[config.mk]
export PLATFORM = ihp-sg13g2
export DESIGN_NAME = counter_sequencer
export DESIGN_NICKNAME = d
export VERILOG_FILES = /design/src/rtl/counter_pkg.sv /design/src/rtl/counter_sequencer.sv
export SDC_FILE = /design/constraint.sdc
export NUM_CORES = 1
export LEC_CHECK = 0
export ABC_AREA = 1
export CAP_MARGIN = 5
export CORE_MARGIN = 25
export CORE_UTILIZATION = 61
export CTS_CLUSTER_SIZE = 5
export DETAILED_ROUTE_END_ITERATION = 10
export DONT_BUFFER_PORTS = 1
export PLACE_DENSITY = 0.8
export SETUP_SLACK_MARGIN = 0.15
export SYNTH_ARGS = -nofsm -noshare
export SYNTH_HDL_FRONTEND = slang
export SYNTH_SLANG_ARGS = --single-unit
[constraint.sdc]
create_clock -name clk -period 1.2 [get_ports clk]
set_input_delay 0.06 -clock clk [delete_from_list [all_inputs] [get_ports clk]]
set_output_delay 0.06 -clock clk [all_outputs]
set_load 0.005 [all_outputs]
[src/rtl/counter_pkg.sv]
// Shared definitions for the counter sequencer: op/mode encodings,
// controller states and the per-mode counter modulus.
package counter_pkg;

    localparam logic [1:0] OP_CLR  = 2'd0;
    localparam logic [1:0] OP_RUN  = 2'd1;
    localparam logic [1:0] OP_HOLD = 2'd2;
    localparam logic [1:0] OP_SEEK = 2'd3;

    localparam logic MODE_BIN = 1'b0;
    localparam logic MODE_BCD = 1'b1;

    typedef enum logic [2:0] {
        ST_IDLE,
        ST_CLR,
        ST_RUN,
        ST_HOLD,
        ST_SEEK,
        ST_DONE
    } state_e;

    // Number of distinct counter values in the given mode.
    function automatic int unsigned modulus(
        input logic        mode,
        input int unsigned width
    );
        return (mode == MODE_BIN) ? (32'd1 << width) : 32'd10;
    endfunction

endpackage

[src/rtl/counter_sequencer.sv]
// Command-driven controller for universal_counter: turns CLR/RUN/HOLD/SEEK
// commands into clear/mode/incr/pause pin activity, one command at a time.
module counter_sequencer
    import counter_pkg::*;
#(
    parameter int WIDTH = 4,
    parameter int ARG_W = 8
) (
    input  logic             clk,
    input  logic             clear,
    input  logic             cmd_valid,
    output logic             cmd_ready,
    input  logic [1:0]       cmd_op,
    input  logic             cmd_mode,
    input  logic             cmd_incr,
    input  logic [ARG_W-1:0] cmd_arg,
    input  logic [WIDTH-1:0] count,
    output logic             cnt_clear,
    output logic             cnt_mode,
    output logic             cnt_incr,
    output logic             cnt_pause,
    output logic             done,
    output logic             err
);

    state_e           state_q;
    logic             ready_q;
    logic             pause_q;
    logic             clr_q;
    logic             done_q;
    logic             err_q;
    logic             mode_q;
    logic             incr_q;
    logic [ARG_W-1:0] rem_q;
    logic [ARG_W-1:0] tgt_q;
    logic             seek_hit;
    logic             arg_zero;
    logic             tgt_bad;

    assign seek_hit = (32'(count) == 32'(tgt_q));
    assign arg_zero = (cmd_arg == '0);
    assign tgt_bad  = (32'(cmd_arg) >= modulus(cmd_mode, WIDTH));

    // Output drive: system clear zeroes the counter directly; SEEK pauses
    // combinationally on a match so the target is never overshot.
    always_comb begin
        cmd_ready = ready_q & ~clear;
        cnt_clear = clear | clr_q;
        cnt_mode  = mode_q;
        cnt_incr  = incr_q;
        cnt_pause = (state_q == ST_SEEK) ? seek_hit : pause_q;
        done      = done_q;
        err       = err_q;
    end

    // Controller FSM with registered outputs set alongside each transition.
    always_ff @(posedge clk or posedge clear) begin
        if (clear) begin
            state_q <= ST_IDLE;
            ready_q <= 1'b1;
            pause_q <= 1'b1;
            clr_q   <= 1'b0;
            done_q  <= 1'b0;
            err_q   <= 1'b0;
            mode_q  <= MODE_BIN;
            incr_q  <= 1'b1;
            rem_q   <= '0;
            tgt_q   <= '0;
        end else begin
            ready_q <= 1'b0;
            pause_q <= 1'b1;
            clr_q   <= 1'b0;
            done_q  <= 1'b0;
            err_q   <= 1'b0;
            unique case (state_q)
                ST_IDLE: begin
                    ready_q <= 1'b1;
                    if (cmd_valid) begin
                        ready_q <= 1'b0;
                        mode_q  <= cmd_mode;
                        incr_q  <= cmd_incr;
                        rem_q   <= cmd_arg;
                        tgt_q   <= cmd_arg;
                        unique case (cmd_op)
                            OP_CLR: begin
                                state_q <= ST_CLR;
                                clr_q   <= 1'b1;
                            end
                            OP_RUN: begin
                                if (arg_zero) begin
                                    state_q <= ST_DONE;
                                    done_q  <= 1'b1;
                                end else begin
                                    state_q <= ST_RUN;
                                    pause_q <= 1'b0;
                                end
                            end
                            OP_HOLD: begin
                                if (arg_zero) begin
                                    state_q <= ST_DONE;
                                    done_q  <= 1'b1;
                                end else begin
                                    state_q <= ST_HOLD;
                                end
                            end
                            OP_SEEK: begin
                                if (tgt_bad) begin
                                    state_q <= ST_DONE;
                                    done_q  <= 1'b1;
                                    err_q   <= 1'b1;
                                end else begin
                                    state_q <= ST_SEEK;
                                end
                            end
                        endcase
                    end
                end
                ST_CLR: begin
                    state_q <= ST_DONE;
                    done_q  <= 1'b1;
                end
                ST_RUN: begin
                    if (rem_q == ARG_W'(1)) begin
                        state_q <= ST_DONE;
                        done_q  <= 1'b1;
                    end else begin
                        rem_q   <= rem_q - ARG_W'(1);
                        pause_q <= 1'b0;
                    end
                end
                ST_HOLD: begin
                    if (rem_q == ARG_W'(1)) begin
                        state_q <= ST_DONE;
                        done_q  <= 1'b1;
                    end else begin
                        rem_q <= rem_q - ARG_W'(1);
                    end
                end
                ST_SEEK: begin
                    if (seek_hit) begin
                        state_q <= ST_DONE;
                        done_q  <= 1'b1;
                    end
                end
                ST_DONE: begin
                    state_q <= ST_IDLE;
                    ready_q <= 1'b1;
                end
                default: begin
                    state_q <= ST_IDLE;
                    ready_q <= 1'b1;
                end
            endcase
        end
    end

endmodule

* Word-level counts from Yosys, hierarchy flattened
Cells that the tools add are included.
** Word-level totals
- Register bits after elaboration :: 26
** Cells by class
- Add/subtract/negate cells :: 1
- Order comparisons :: 1
- Equality and inequality tests :: 13
- Muxes and demuxes :: 31
- Bitwise logic cells :: 3
- Reductions and logical operators :: 10
** Operators by type and width (count)
- 3-bit one-hot mux with 4 select lines :: 2
- 1-bit two-way mux :: 16
- 8-bit two-way mux :: 2
- 8-bit one-hot mux with 2 select lines :: 1
- 3-bit two-way mux :: 5
- 4-bit by 8-bit == test with 1-bit output :: 1
- 8-bit by 1-bit == test with 1-bit output (second input constant) :: 1
- 8-bit by 5-bit >= comparator with 1-bit output :: 1
- 8-bit logical NOT :: 1
- 8-bit by 1-bit subtractor with 8-bit output (second input constant) :: 1
- 3-bit by 2-bit == test with 1-bit output (second input constant) :: 2
- 2-bit != test (second input constant) :: 3
- 1-bit one-hot mux with 2 select lines :: 3
- 3-bit AND reduction :: 2
- 5-bit two-way mux :: 1
- 2-bit == test (second input constant) :: 2
- 1-bit one-hot mux with 4 select lines :: 1
- 2-bit OR reduction :: 2
- 4-bit OR reduction :: 1
- 3-bit by 1-bit == test with 1-bit output (second input constant) :: 1
- 3-bit == test (second input constant) :: 1
- 3-bit logical NOT :: 1
- 2-bit by 1-bit == test with 1-bit output (second input constant) :: 1
- 2-bit logical NOT :: 1
- 6 further kinds :: 6

* Logic depth before layout (Yosys ltp)
Gate-level depths: netlist of the first run.
- Word-level depth :: 6
- Gate-level depth with buffers :: 10
- Depth with buffers taken out :: 10

* Worst setup path before layout of the first run
Ideal clock, no wire load.
- Path type :: register -> register
- Start point :: register rem_q[0]
- End point :: register rem_q[7]
- Library setup time :: 0.119 ns
- Arrival time :: 0.767 ns
- Slack :: 0.314 ns
- Stages on the path, launching flop included :: 9
- Buffers on the path :: 0
- Period minus slack after synthesis :: 0.886 ns
- Path through :: dfrbpq_1 -> nor3_2 -> nand2_1 -> nor2_1 -> nand2_1 -> nand2_1 -> nand2_1 -> nand2_1 -> nand2_1
** Between the ends
- Longest elaborated chain between the ends :: 3
- Elaborated cells between the ends (all ways) :: 6
** Ends and longest elaborated chain
- start: declaration :: line counter_sequencer.sv:34 : logic [ARG_W-1:0] rem_q;
- start signal: assignment :: line counter_sequencer.sv:82 : rem_q <= cmd_arg;
- start signal: assignment :: line counter_sequencer.sv:127 : rem_q <= rem_q - ARG_W'(1);
- start signal: assignment :: line counter_sequencer.sv:136 : rem_q <= rem_q - ARG_W'(1);
- 8-bit by 1-bit subtractor with 8-bit output / 8-bit by 1-bit == test with 1-bit output (equally long branches)
- 8-bit two-way mux / 2-bit != test (equally long branches)
- 8-bit one-hot mux with 2 select lines / 3-bit AND reduction (equally long branches)
Several ways; a longest one is shown, not always the timed one. The select of a mux whose other input is x is not followed.
A chain may end at the register's enable or synchronous reset.

* Final worst setup path of the first run
- Start point :: register state_q[0]
- End point :: register rem_q[1]
** Between the ends
- Longest elaborated chain between the ends :: 4
- Elaborated cells between the ends (all ways) :: 9
** Ends and longest elaborated chain
- start: declaration :: line counter_sequencer.sv:26 : state_e state_q;
- start signal: assignment :: line counter_sequencer.sv:59 : state_q <= ST_IDLE;
- start signal: assignment :: line counter_sequencer.sv:86 : state_q <= ST_CLR;
- start signal: assignment :: line counter_sequencer.sv:91 : state_q <= ST_DONE;
- 3-bit by 2-bit == test with 1-bit output :: line counter_sequencer.sv:75 : unique case (state_q)
- 2-bit OR reduction (no line)
- 2-bit != test (no line) / 2-bit nonzero test (equally long branches)
- 3-bit AND reduction (no line)
Several ways; a longest one is shown, not always the timed one.

==> results of run 1 <==
==> critical path, delay by kind of cell, from the launching register on <==
| family | cells | cell delay [ns] |
|---|---|---|
| AOI/OAI and AO/OA | 2 | 0.19 |
| buffers and inverters | 2 | 0.28 |
| and+or+nand+nor | 3 | 0.24 |
| DFF | 1 | 0.20 |
==> cell usage after synthesis <==
cell	count
nand2_1	51
nor2_1	28
dfrbpq_1	26
inv_1	26
o21ai_1	17
a21oi_1	12
nand3_1	8
nand2b_1	6
nor3_1	5
xor2_1	3
buf_1	2
buf_2	2
mux2_1	2
nand2_2	2
nor2b_1	2
xnor2_1	2
a21oi_2	1
a221oi_1	1
inv_2	1
inv_4	1
nor2_2	1
nor3_2	1
==> kinds of logic (layout without fill, tap and decap cells) <==
group,Yosys count,after routing,share of synthesized area
AOI/OAI and AO/OA,31,31,0.109
xor gates and xnor gates,5,5,0.0271
buffers and inverters,32,80,0.0718
DFF,26,26,0.475
muxes,2,2,0.0135
and+or+nand+nor,104,104,0.303
==> what timing repair did <==
| item | CTS | global route |
|---|---|---|
| hold buffers | 13 | 1 |
| endpoints found under the hold margin | 13 | 1 |
| setup endpoints to repair | 15 | 21 |
| gates cloned | 0 | 0 |
| gates resized for setup | 3 | 26 |
| pin swaps | 1 | 4 |
| setup buffers | 3 | 16 |
==> area by class of cell <==
| cell class | instances | area, sq um |
|---|---|---|
| multi-input combinational | 142 | 1250 |
| clock inverter | 2 | 10.9 |
| fill | 177 | 992 |
| inverter | 28 | 171 |
| sequential | 26 | 1290 |
| clock buffer | 5 | 45.4 |
| timing repair buffer | 45 | 464 |
==> path summary, 6_finish.rpt <==
| path | to | cells past startpoint | startpoint |
|---|---|---|---|
| min in group asynchronous | err | 1 | clear |
| hold / removal | pause_q | 3 | cmd_op[0] |
| max in group asynchronous | rem_q[5] | 2 | clear |
| setup reg to reg | rem_q[1] | 7 | state_q[0] |
| setup / recovery | rem_q[1] | 7 | state_q[0] |
| hold reg to reg | tgt_q[4] | 2 | tgt_q[4] |
==> routing by layer <==
metal,up-vias,wire length [um],GRT usage
Metal1,741,-,-
Metal2,628,2950,0.141
Metal3,51,2090,0.0785
Metal4,0,259,0
Metal5,-,0,0
==> power by group through the flow <==
stage                     sequential [uW]  combinational [uW]  clock, uW
after detailed placement             1890                1090          0
after global placement               1870                1060          0
final                                1870                1380        258
after CTS                            1860                1170        267
after floorplan                      1830                 879          0
after global routing                 1900                1570        296
==> state kept, by name (all words and copies together) (netlist names) <==
| signal | count |
|---|---|
| cnt_mode | 1 |
| state_q | 3 |
| done | 1 |
| pause_q | 1 |
| err | 1 |
| ready_q | 1 |
| rem_q | 8 |
| tgt_q | 8 |
| cnt_incr | 1 |
| clr_q | 1 |
==> per-stage QoR <==
step	std cells	hold slack, ns	util
3_3_place_gp	208	0.129	0.647
3_5_place_dp	208	0.127	0.647
4_1_cts	231	0.00951	0.717
2_1_floorplan	200	0.118	-
6_report	248	0.0636	0.765
5_1_grt	248	0.0394	0.765
==> impl_results.md, run 1 <==
- Post-synth top area cell: dfrbpq_1
- Power Total: 3520 uW
- Design area: 0.00323 sq mm
- Post-detailed-route count of antenna-violating nets: 0
- Hpwl dp: 3.78 mm
- WS Path Type: reg2reg
- Final Slew Violations: 0
- Final setup TNS: 0 ns
- Top Ports: 26
- Initial DRC Count: 109
- Worst slew margin: 0.919
- Total Nets Final: 267
- Status: finished, final reports clean
- Post-DP Area: 0.00273 sq mm
- Post-Synthesis Cell Area: 0.00268 sq mm
- Switching pwr: 1120 uW
- Congestion Overflow GR: 0
- CTS tree: done
- Initial antenna violation count: 0
- CTS H-tree depth: 2
- Synth warn: 1
- Final worst path period share: 0.862
- Reg power frac: 0.533
- CORE AREA: 0.00423 sq mm
- Overall routing resource usage: 0.0531
- Worst path max stage delay: 0.20 ns
- Initial Util: 0.634
- Root buf cell: buf_2
- Vias per std cell: 5.73
- PortBufs: 0
- Commonest cells after routing, fill and taps aside: nand2_1 (46), nor2_1 (25), buf_1 (25)
- Clock transition at path regs: 0.07 ns
- R2r setup slk: 0.17 ns
- Drt total wl: 5.30 mm
- First-pass GRT wire length: 8.18 mm
- Number of global-route vias before repair: 1328
- Setup violators final: 0
- Layout area overhead: 20.6%
- Worst hold path type: in2reg
- Mean Syn Cell Area: 13.4 sq um
- DRT Pass-1 Iters: 4
- Sw Ratio: 0.319
- CP Capture Type: register
- Post-synthesis cell type count: 22
- Clock buffer count from CTS: 5
- Max_cap viols: 0
- Fmax: 966 MHz
- Worst setup SP type: register
- Final hold vios: 0
- Clock share of power: 0.073
- RSZ-0062 raised after global routing: true
- CTS Sinks: 26
- Die Y: 116 um
- Worst-margin pin slew: 0.203 ns
- Via Count: 1420
- Slowest CP cell: dfrbpq_2
- Static Leakage: 0.0840 uW
- DIE AREA: 0.0135 sq mm
- Fin Clk Skew: 0.00614 ns
- Worst Setup Slack, final: 0.165 ns
- DIE WIDTH: 116 um
- Routed WL per cell: 21.4 um
- Mapped Cells: 200
- Commonest non-fill, non-tap cell in the layout: nand2_1
- Combinational group share of total power: 0.393
- Post-route DRC: 0
- Layout cell share with drive strength beyond 1: 0.161
- Power Density: 1090 mW/mm^2
- Maximum number of pins on one net before global-route repair: 9
- GPL Wtd Cong: 0.468
- CP cell instances: nor2_2 -> nand2_2 -> buf_1 -> buf_2 -> o21ai_1 -> nor2_1 -> a21oi_1
- Yosys top cell area share: 0.475
- Number of diodes: 0
- Max FO, Critical Path: 8
- Setup slack at placement: 0.121 ns
- Syn nets: 219
- Skew-Pair Late Insertion Delay: 0.20 ns
- Synth area leaders: dfrbpq_1 (48%), nand2_1 (14%), nor2_1 (7.6%)
- Flops & latches, synth: 26
- Internal cell power: 2390 uW
- Peak supply drop: 11.2 mV
- Worst-case clock buffer depth: 2
- WP data required: 1.28 ns
- WP data arrival: 1.12 ns
- Max-fanout violation count: 0
- Seq/Total Area, Yosys: 0.475
- Tap Cells: 0
- Cell Rows: 17
- Tmin final: 1.03 ns
No activity file was read; power rests on OpenSTA's default activity.
==> run 2: changes to the inputs <==
--- a/config.mk
+++ b/config.mk
@@ -8,11 +8,11 @@
 export ABC_AREA = 1
 export CAP_MARGIN = 5
 export CORE_MARGIN = 25
-export CORE_UTILIZATION = 61
+export CORE_UTILIZATION = 55
 export CTS_CLUSTER_SIZE = 5
 export DETAILED_ROUTE_END_ITERATION = 10
 export DONT_BUFFER_PORTS = 1
-export PLACE_DENSITY = 0.8
+export PLACE_DENSITY = 0.73
 export SETUP_SLACK_MARGIN = 0.15
 export SYNTH_ARGS = -nofsm -noshare
 export SYNTH_HDL_FRONTEND = slang
==> run 2 against run 1 <==
  * Sequential cell count did not move
  * Worst setup slack improved by 0.018 ns
  * Clock power increased by 3%
  * Total power barely moved
  * Global-route usage is 0.12 points lower
  * Non-clock buffer count fell by 13
==> impl_results.md, run 2 (synthesized netlist as in run 1, its figures left out) <==
- Status: finished, final reports clean
- Drt total wl: 5.47 mm
- Vias per std cell: 5.96
- Largest registers: rem_q: 8 flops, tgt_q: 8 flops, state_q: 3 flops
- Final Slew Violations: 0
- Number of diodes: 0
- Top Ports: 26
- Cell Rows: 18
- CP Capture Type: register
- Maximum number of pins on one net before global-route repair: 9
- Die Y: 120 um
- First-pass GRT wire length: 8.15 mm
- Tmin final: 1.02 ns
- Initial DRC Count: 98
- Static Leakage: 0.114 uW
- Clock buffer count from CTS: 5
- FILL cells: 242
- Routed WL per cell: 23.3 um
- CTS Sinks: 26
- WS Path Type: reg2reg
- Clock transition at path regs: 0.08 ns
- Overall routing resource usage: 0.0519
- RSZ-0062 raised after global routing: false
- Crit path top cell by count: nor2_2
- Slowest CP cell: dfrbpq_1
- Initial antenna violation count: 0
- Final setup TNS: 0 ns
- Power Density: 1110 mW/mm^2
- Root buf cell: buf_2
- Layout Cells excl Fill: 235
- Hpwl dp: 3.96 mm
- Setup violators final: 0
- Number of global-route vias before repair: 1302
- Layout cell share with drive strength beyond 1: 0.187
- Worst slew margin: 0.914
- CP cell instances: inv_2 -> nand2b_1 -> nor2_2 -> nand2_2 -> a21oi_2 -> buf_2 -> nor2_2 -> nor2_2 -> a21oi_2
- Max FO, Critical Path: 4
- PortBufs: 0
- Post-route DRC: 0
- Worst-case clock buffer depth: 2
- Max-fanout violation count: 0
- Congestion Overflow GR: 0
- WP data required: 1.29 ns
- Tap Cells: 0
- Via Count: 1401
- Post-Place Cells: 207
- Setup slack at placement: 0.0687 ns
- Total Nets Final: 254
- Worst-margin pin slew: 0.216 ns
- CORE AREA: 0.00470 sq mm
- Worst path max stage delay: 0.21 ns
- DIE WIDTH: 120 um
- Layout area overhead: 18.1%
- CTS tree: done
- Final hold vios: 0
- Commonest non-fill, non-tap cell in the layout: nand2_1
- Worst Setup Slack, final: 0.183 ns
- Peak supply drop: 10.3 mV
- Post-detailed-route count of antenna-violating nets: 0
- Commonest cells after routing, fill and taps aside: nand2_1 (46), inv_1 (25), nor2_1 (23)
- Worst Hold Margin: 0.0128 ns
- Skew-Pair Late Insertion Delay: 0.21 ns
- Hold path startpoint: cmd_op[1]
- Fmax: 983 MHz
- DIE AREA: 0.0144 sq mm
- R2r setup slk: 0.18 ns
- DRT Pass-1 Iters: 5
- Initial Util: 0.570
- Reg2reg start: rem_q[3]
- Crit. Startpoint: rem_q[3]
- Worst hold path type: in2reg
- WP data arrival: 1.11 ns
- Max_cap viols: 0
- Worst setup SP type: register
- Final worst path period share: 0.847
- GPL Wtd Cong: 0.496
- Fin Clk Skew: 0.00808 ns
- CTS H-tree depth: 2
## run 2: path summary, 6_finish.rpt
check,to,cells past startpoint
min in group asynchronous,pause_q,1
max in group asynchronous,cnt_mode,3
worst min register to register,cnt_incr,2
worst max-delay path,rem_q[5],9
worst min-delay path,pause_q,3
worst max register to register,rem_q[5],9
## run 2: metrics by stage
stage | power, uW | area (sq um) | utilization
global placement | 2930 | 2730 | 0.580
finish | 3520 | 3160 | 0.673
global route | 3760 | 3160 | 0.673
floorplan | 2710 | 2680 | -
CTS | 3300 | 3020 | 0.643
detailed placement | 2980 | 2730 | 0.580
## run 2: layout make-up
type / instances / area, sq um / area share
sequential: 26 / 1290 / 0.407
timing repair buffer: 32 / 394 / 0.124
clock inverter: 2 / 10.9 / 0.00344
clock buffer: 5 / 45.4 / 0.0143
inverter: 28 / 169 / 0.0533
multi-input combinational: 142 / 1260 / 0.398
## run 2: report_power, final
part	internal, uW	switching, uW
combinational	573	805
sequential	1720	152
clock	88.9	176
total	2380	1130
## run 2: metal layers
layer | GRT usage | routed length (um) | vias up
Metal5 | 0 | 0 | -
Metal4 | 0 | 345 | 0
Metal3 | 0.0752 | 2140 | 59
Metal2 | 0.140 | 2990 | 628
Metal1 | - | - | 714
## run 2: worst max-delay path: cells and delay by family, from the launching register on
kind | cells | cell delay (ns)
AND/OR/NAND/NOR | 5 | 0.35
buffers and inverters | 2 | 0.17
flip-flops | 1 | 0.21
AO/OA/AOI/OAI | 2 | 0.18
## run 2: timing repair
action                                  4_1_cts  5_1_grt
hold buffers                                 13        0
setup buffers                                 2        6
resized for setup                             5       30
endpoints found under the setup margin       18       22
endpoints found under the hold margin        13        0
gates cloned                                  0        0
pin swaps                                     1        5
==> run 3: changes to the inputs <==
--- a/config.mk
+++ b/config.mk
@@ -5,7 +5,7 @@
 export SDC_FILE = /design/constraint.sdc
 export NUM_CORES = 1
 export LEC_CHECK = 0
-export ABC_AREA = 1
+export ABC_AREA = 0
 export CAP_MARGIN = 5
 export CORE_MARGIN = 25
 export CORE_UTILIZATION = 55
==> constraint.sdc (replaced) <==
create_clock -name clk -period 1.1 [get_ports clk]
set_input_delay 0.055 -clock clk [delete_from_list [all_inputs] [get_ports clk]]
set_output_delay 0.055 -clock clk [all_outputs]
set_load 0.005 [all_outputs]
==> run 3 against run 2 <==
  * The run now ends with negative setup slack unresolved
  * Synthesized area fell by 3.4%
  * Global-route usage rose by 0.082 points
  * Core utilization rose by 3.6 points
  * Die area fell by 2.0%
  * Worst hold slack got worse by 0.0072 ns
  * Combinational power rose by 12%
  * Count of clock-buffer cells in the layout rose by 1
  * Critical path type unchanged
  * Largest power group unchanged
==> impl_results.md, run 3 <==
- Status: finished, violations left
- Failing checks: negative setup slack
- CP Buf/Inv Count: 2
- Commonest cells after routing, fill and taps aside: buf_1 (23), o21ai_1 (19), dfrbpq_1 (17)
- Initial DRC Count: 98
- Worst setup SP type: register
- Clock buffer count from CTS: 5
- Final setup TNS: -0.185 ns
- CP cell instances: nor4_2 -> nand3_1 -> a22oi_1 -> buf_8 -> buf_2 -> o21ai_1 -> o21ai_1
- Sw Ratio: 0.298
- FILL cells: 192
- DRT Pass-1 Iters: 4
- Combinational group share of total power: 0.391
- Prevailing post-synth register cell: dfrbpq_1
- Largest registers: rem_q: 8 flops, tgt_q: 8 flops, state_q: 3 flops
- CP Capture Type: register
- Switching pwr: 1170 uW
- Slowest CP cell: dfrbpq_2
- Top Ports: 26
- Peak supply drop: 11.2 mV
- Fin Clk Skew: 0.0208 ns
- Static Leakage: 0.102 uW
- WP data arrival: 1.23 ns
- Layout area overhead: 20.0%
- Total Nets Final: 214
- Yosys top cell area share: 0.492
- Drt total wl: 5.50 mm
- Seq/Total Area, Yosys: 0.492
- Layout cell share with drive strength beyond 1: 0.158
- Cell Rows: 17
- DIE AREA: 0.0141 sq mm
- Tap Cells: 0
- DIE WIDTH: 119 um
- Power Total: 3930 uW
- Worst Hold End: rem_q[4]
- First-pass GRT wire length: 8.28 mm
- Post-synthesis cell type count: 28
- Synth warn: 1
- Worst path max stage delay: 0.21 ns
- Via Count: 1357
- Skew-Pair Late Insertion Delay: 0.21 ns
- Root buf cell: buf_2
- Max_cap viols: 0
- Initial antenna violation count: 0
- CP delay by family, top: compound AO/OA/AOI/OAI gates
- Internal cell power: 2760 uW
- Post-detailed-route count of antenna-violating nets: 0
- Max-fanout violation count: 0
- Max FO, Critical Path: 7
- WP data required: 1.19 ns
- Flops & latches, synth: 26
- Metal4 Routed Length: 412 um
- Worst slew margin: 0.901
- Setup violators final: 6
- Post-Synthesis Cell Area: 0.00259 sq mm
- Synth area leaders: dfrbpq_1 (49%), mux2_1 (7.0%), o21ai_1 (6.7%)
- Routed Metal2 length: 2.72 mm
- Reg2reg start: rem_q[7]
- GPL Wtd Cong: 0.528
- Hold path startpoint: cmd_arg[4]
- Crit. Startpoint: rem_q[7]
- Initial Util: 0.591
- Syn nets: 171
- Post-route DRC: 0
- Clock share of power: 0.078
- Power Density: 1270 mW/mm^2
- Maximum number of pins on one net before global-route repair: 9
- CORE AREA: 0.00438 sq mm
- Worst Setup Slack, final: -0.0433 ns
- Post-synth top area cell: dfrbpq_1
- FF-to-FF End: rem_q[3]
- Routed WL per cell: 28.1 um
- Number of global-route vias before repair: 1233
- Clock transition at path regs: 0.09 ns
- Commonest non-fill, non-tap cell in the layout: buf_1
- CTS tree: done
- PortBufs: 0
- Final worst path period share: 1.04
- Final hold vios: 0
- Top cells by count, synth: dfrbpq_1 (26), o21ai_1 (19), nor2_1 (14)
- Worst-margin pin slew: 0.249 ns
- Mapped Cells: 152
- Vias per std cell: 6.92
- Overall routing resource usage: 0.0527
- Count leader, synth: dfrbpq_1
- Reg power frac: 0.530
- Final Slew Violations: 0
- Mean Syn Cell Area: 17.0 sq um
- Crit path top cell by count: o21ai_1
- Number of diodes: 0
- Hpwl dp: 3.96 mm
- WL Metal3: 2.37 mm
- Tmin final: 1.14 ns
- Worst hold path type: in2reg
- R2r setup slk: -0.04 ns
- Worst-case clock buffer depth: 2
- CTS H-tree depth: 2
- RSZ-0062 raised after global routing: true
- Die Y: 119 um
- CTS Sinks: 26
- R2r worst-path depth: 7
- Fmax: 875 MHz
- Worst hold stages: 2
- Congestion Overflow GR: 0
- WS Path Type: reg2reg
[run 3: cell families (layout without fill, tap and decap cells)]
group                  Yosys count  count (layout)  share of synthesized area
AND/OR/NAND/NOR                 60              60                      0.215
AO/OA/AOI/OAI                   37              37                      0.134
flip-flops                      26              26                      0.492
buffers and inverters           13              57                     0.0547
multiplexers                    10              10                     0.0701
XOR/XNOR                         6               6                     0.0336
[run 3: worst max-delay path by stage]
stage	endpoint	cells past startpoint
after floorplan	rem_q[2]	6
after global placement	rem_q[3]	7
after detailed placement	rem_q[3]	7
after CTS	rem_q[0]	6
after global routing	rem_q[3]	7
final	rem_q[3]	7
[run 3: cell type report]
cell class	count	area [sq um]	share of cell area
inverter	7	38.1	0.0123
clock inverter	2	10.9	0.00350
multi-input combinational	113	1210	0.391
sequential	26	1290	0.415
clock buffer	6	52.6	0.0169
timing repair buffer	42	501	0.161
[run 3: through the flow]
step | util | setup slack (ns) | area, sq um | cells | hold WS, ns
after floorplan | - | 0.0350 | 2610 | 152 | 0.113
after global placement | 0.609 | 0.0748 | 2670 | 166 | 0.122
after detailed placement | 0.609 | 0.00987 | 2670 | 166 | 0.124
after CTS | 0.691 | 0.0339 | 3030 | 192 | 0.00233
after global routing | 0.709 | -0.0692 | 3110 | 196 | 0.000129
final | 0.709 | -0.0433 | 3110 | 196 | 0.00568
[run 3: power groups by stage]
| stage | Sequential (uW) | Combinational, uW | Clock, uW |
|---|---|---|---|
| after floorplan | 2020 | 1060 | 0 |
| after global placement | 2060 | 1200 | 0 |
| after detailed placement | 2080 | 1240 | 0 |
| after CTS | 2060 | 1390 | 309 |
| after global routing | 2110 | 1690 | 349 |
| final | 2090 | 1540 | 308 |
[run 3: timing repair]
action,CTS,global route
gates resized for setup,8,11
setup buffers,5,4
pin swaps,8,5
setup endpoints to repair,23,23
hold endpoints to repair,18,0
gates cloned,0,0
hold buffers,13,0
[run 3: routing by layer]
metal | vias to the layer above | global-route usage | share of wire
Metal1 | 649 | - | -
Metal2 | 629 | 0.138 | 0.49
Metal5 | - | 0 | 0
Metal3 | 79 | 0.0801 | 0.43
Metal4 | 0 | 0 | 0.075
[run 3: worst register-to-register path, delay by kind of cell (launching register included)]
family          cells  stage delay (ns)
compound gates      3             0.30
buf+inv             2             0.23
flops               1             0.21
simple gates        2             0.28
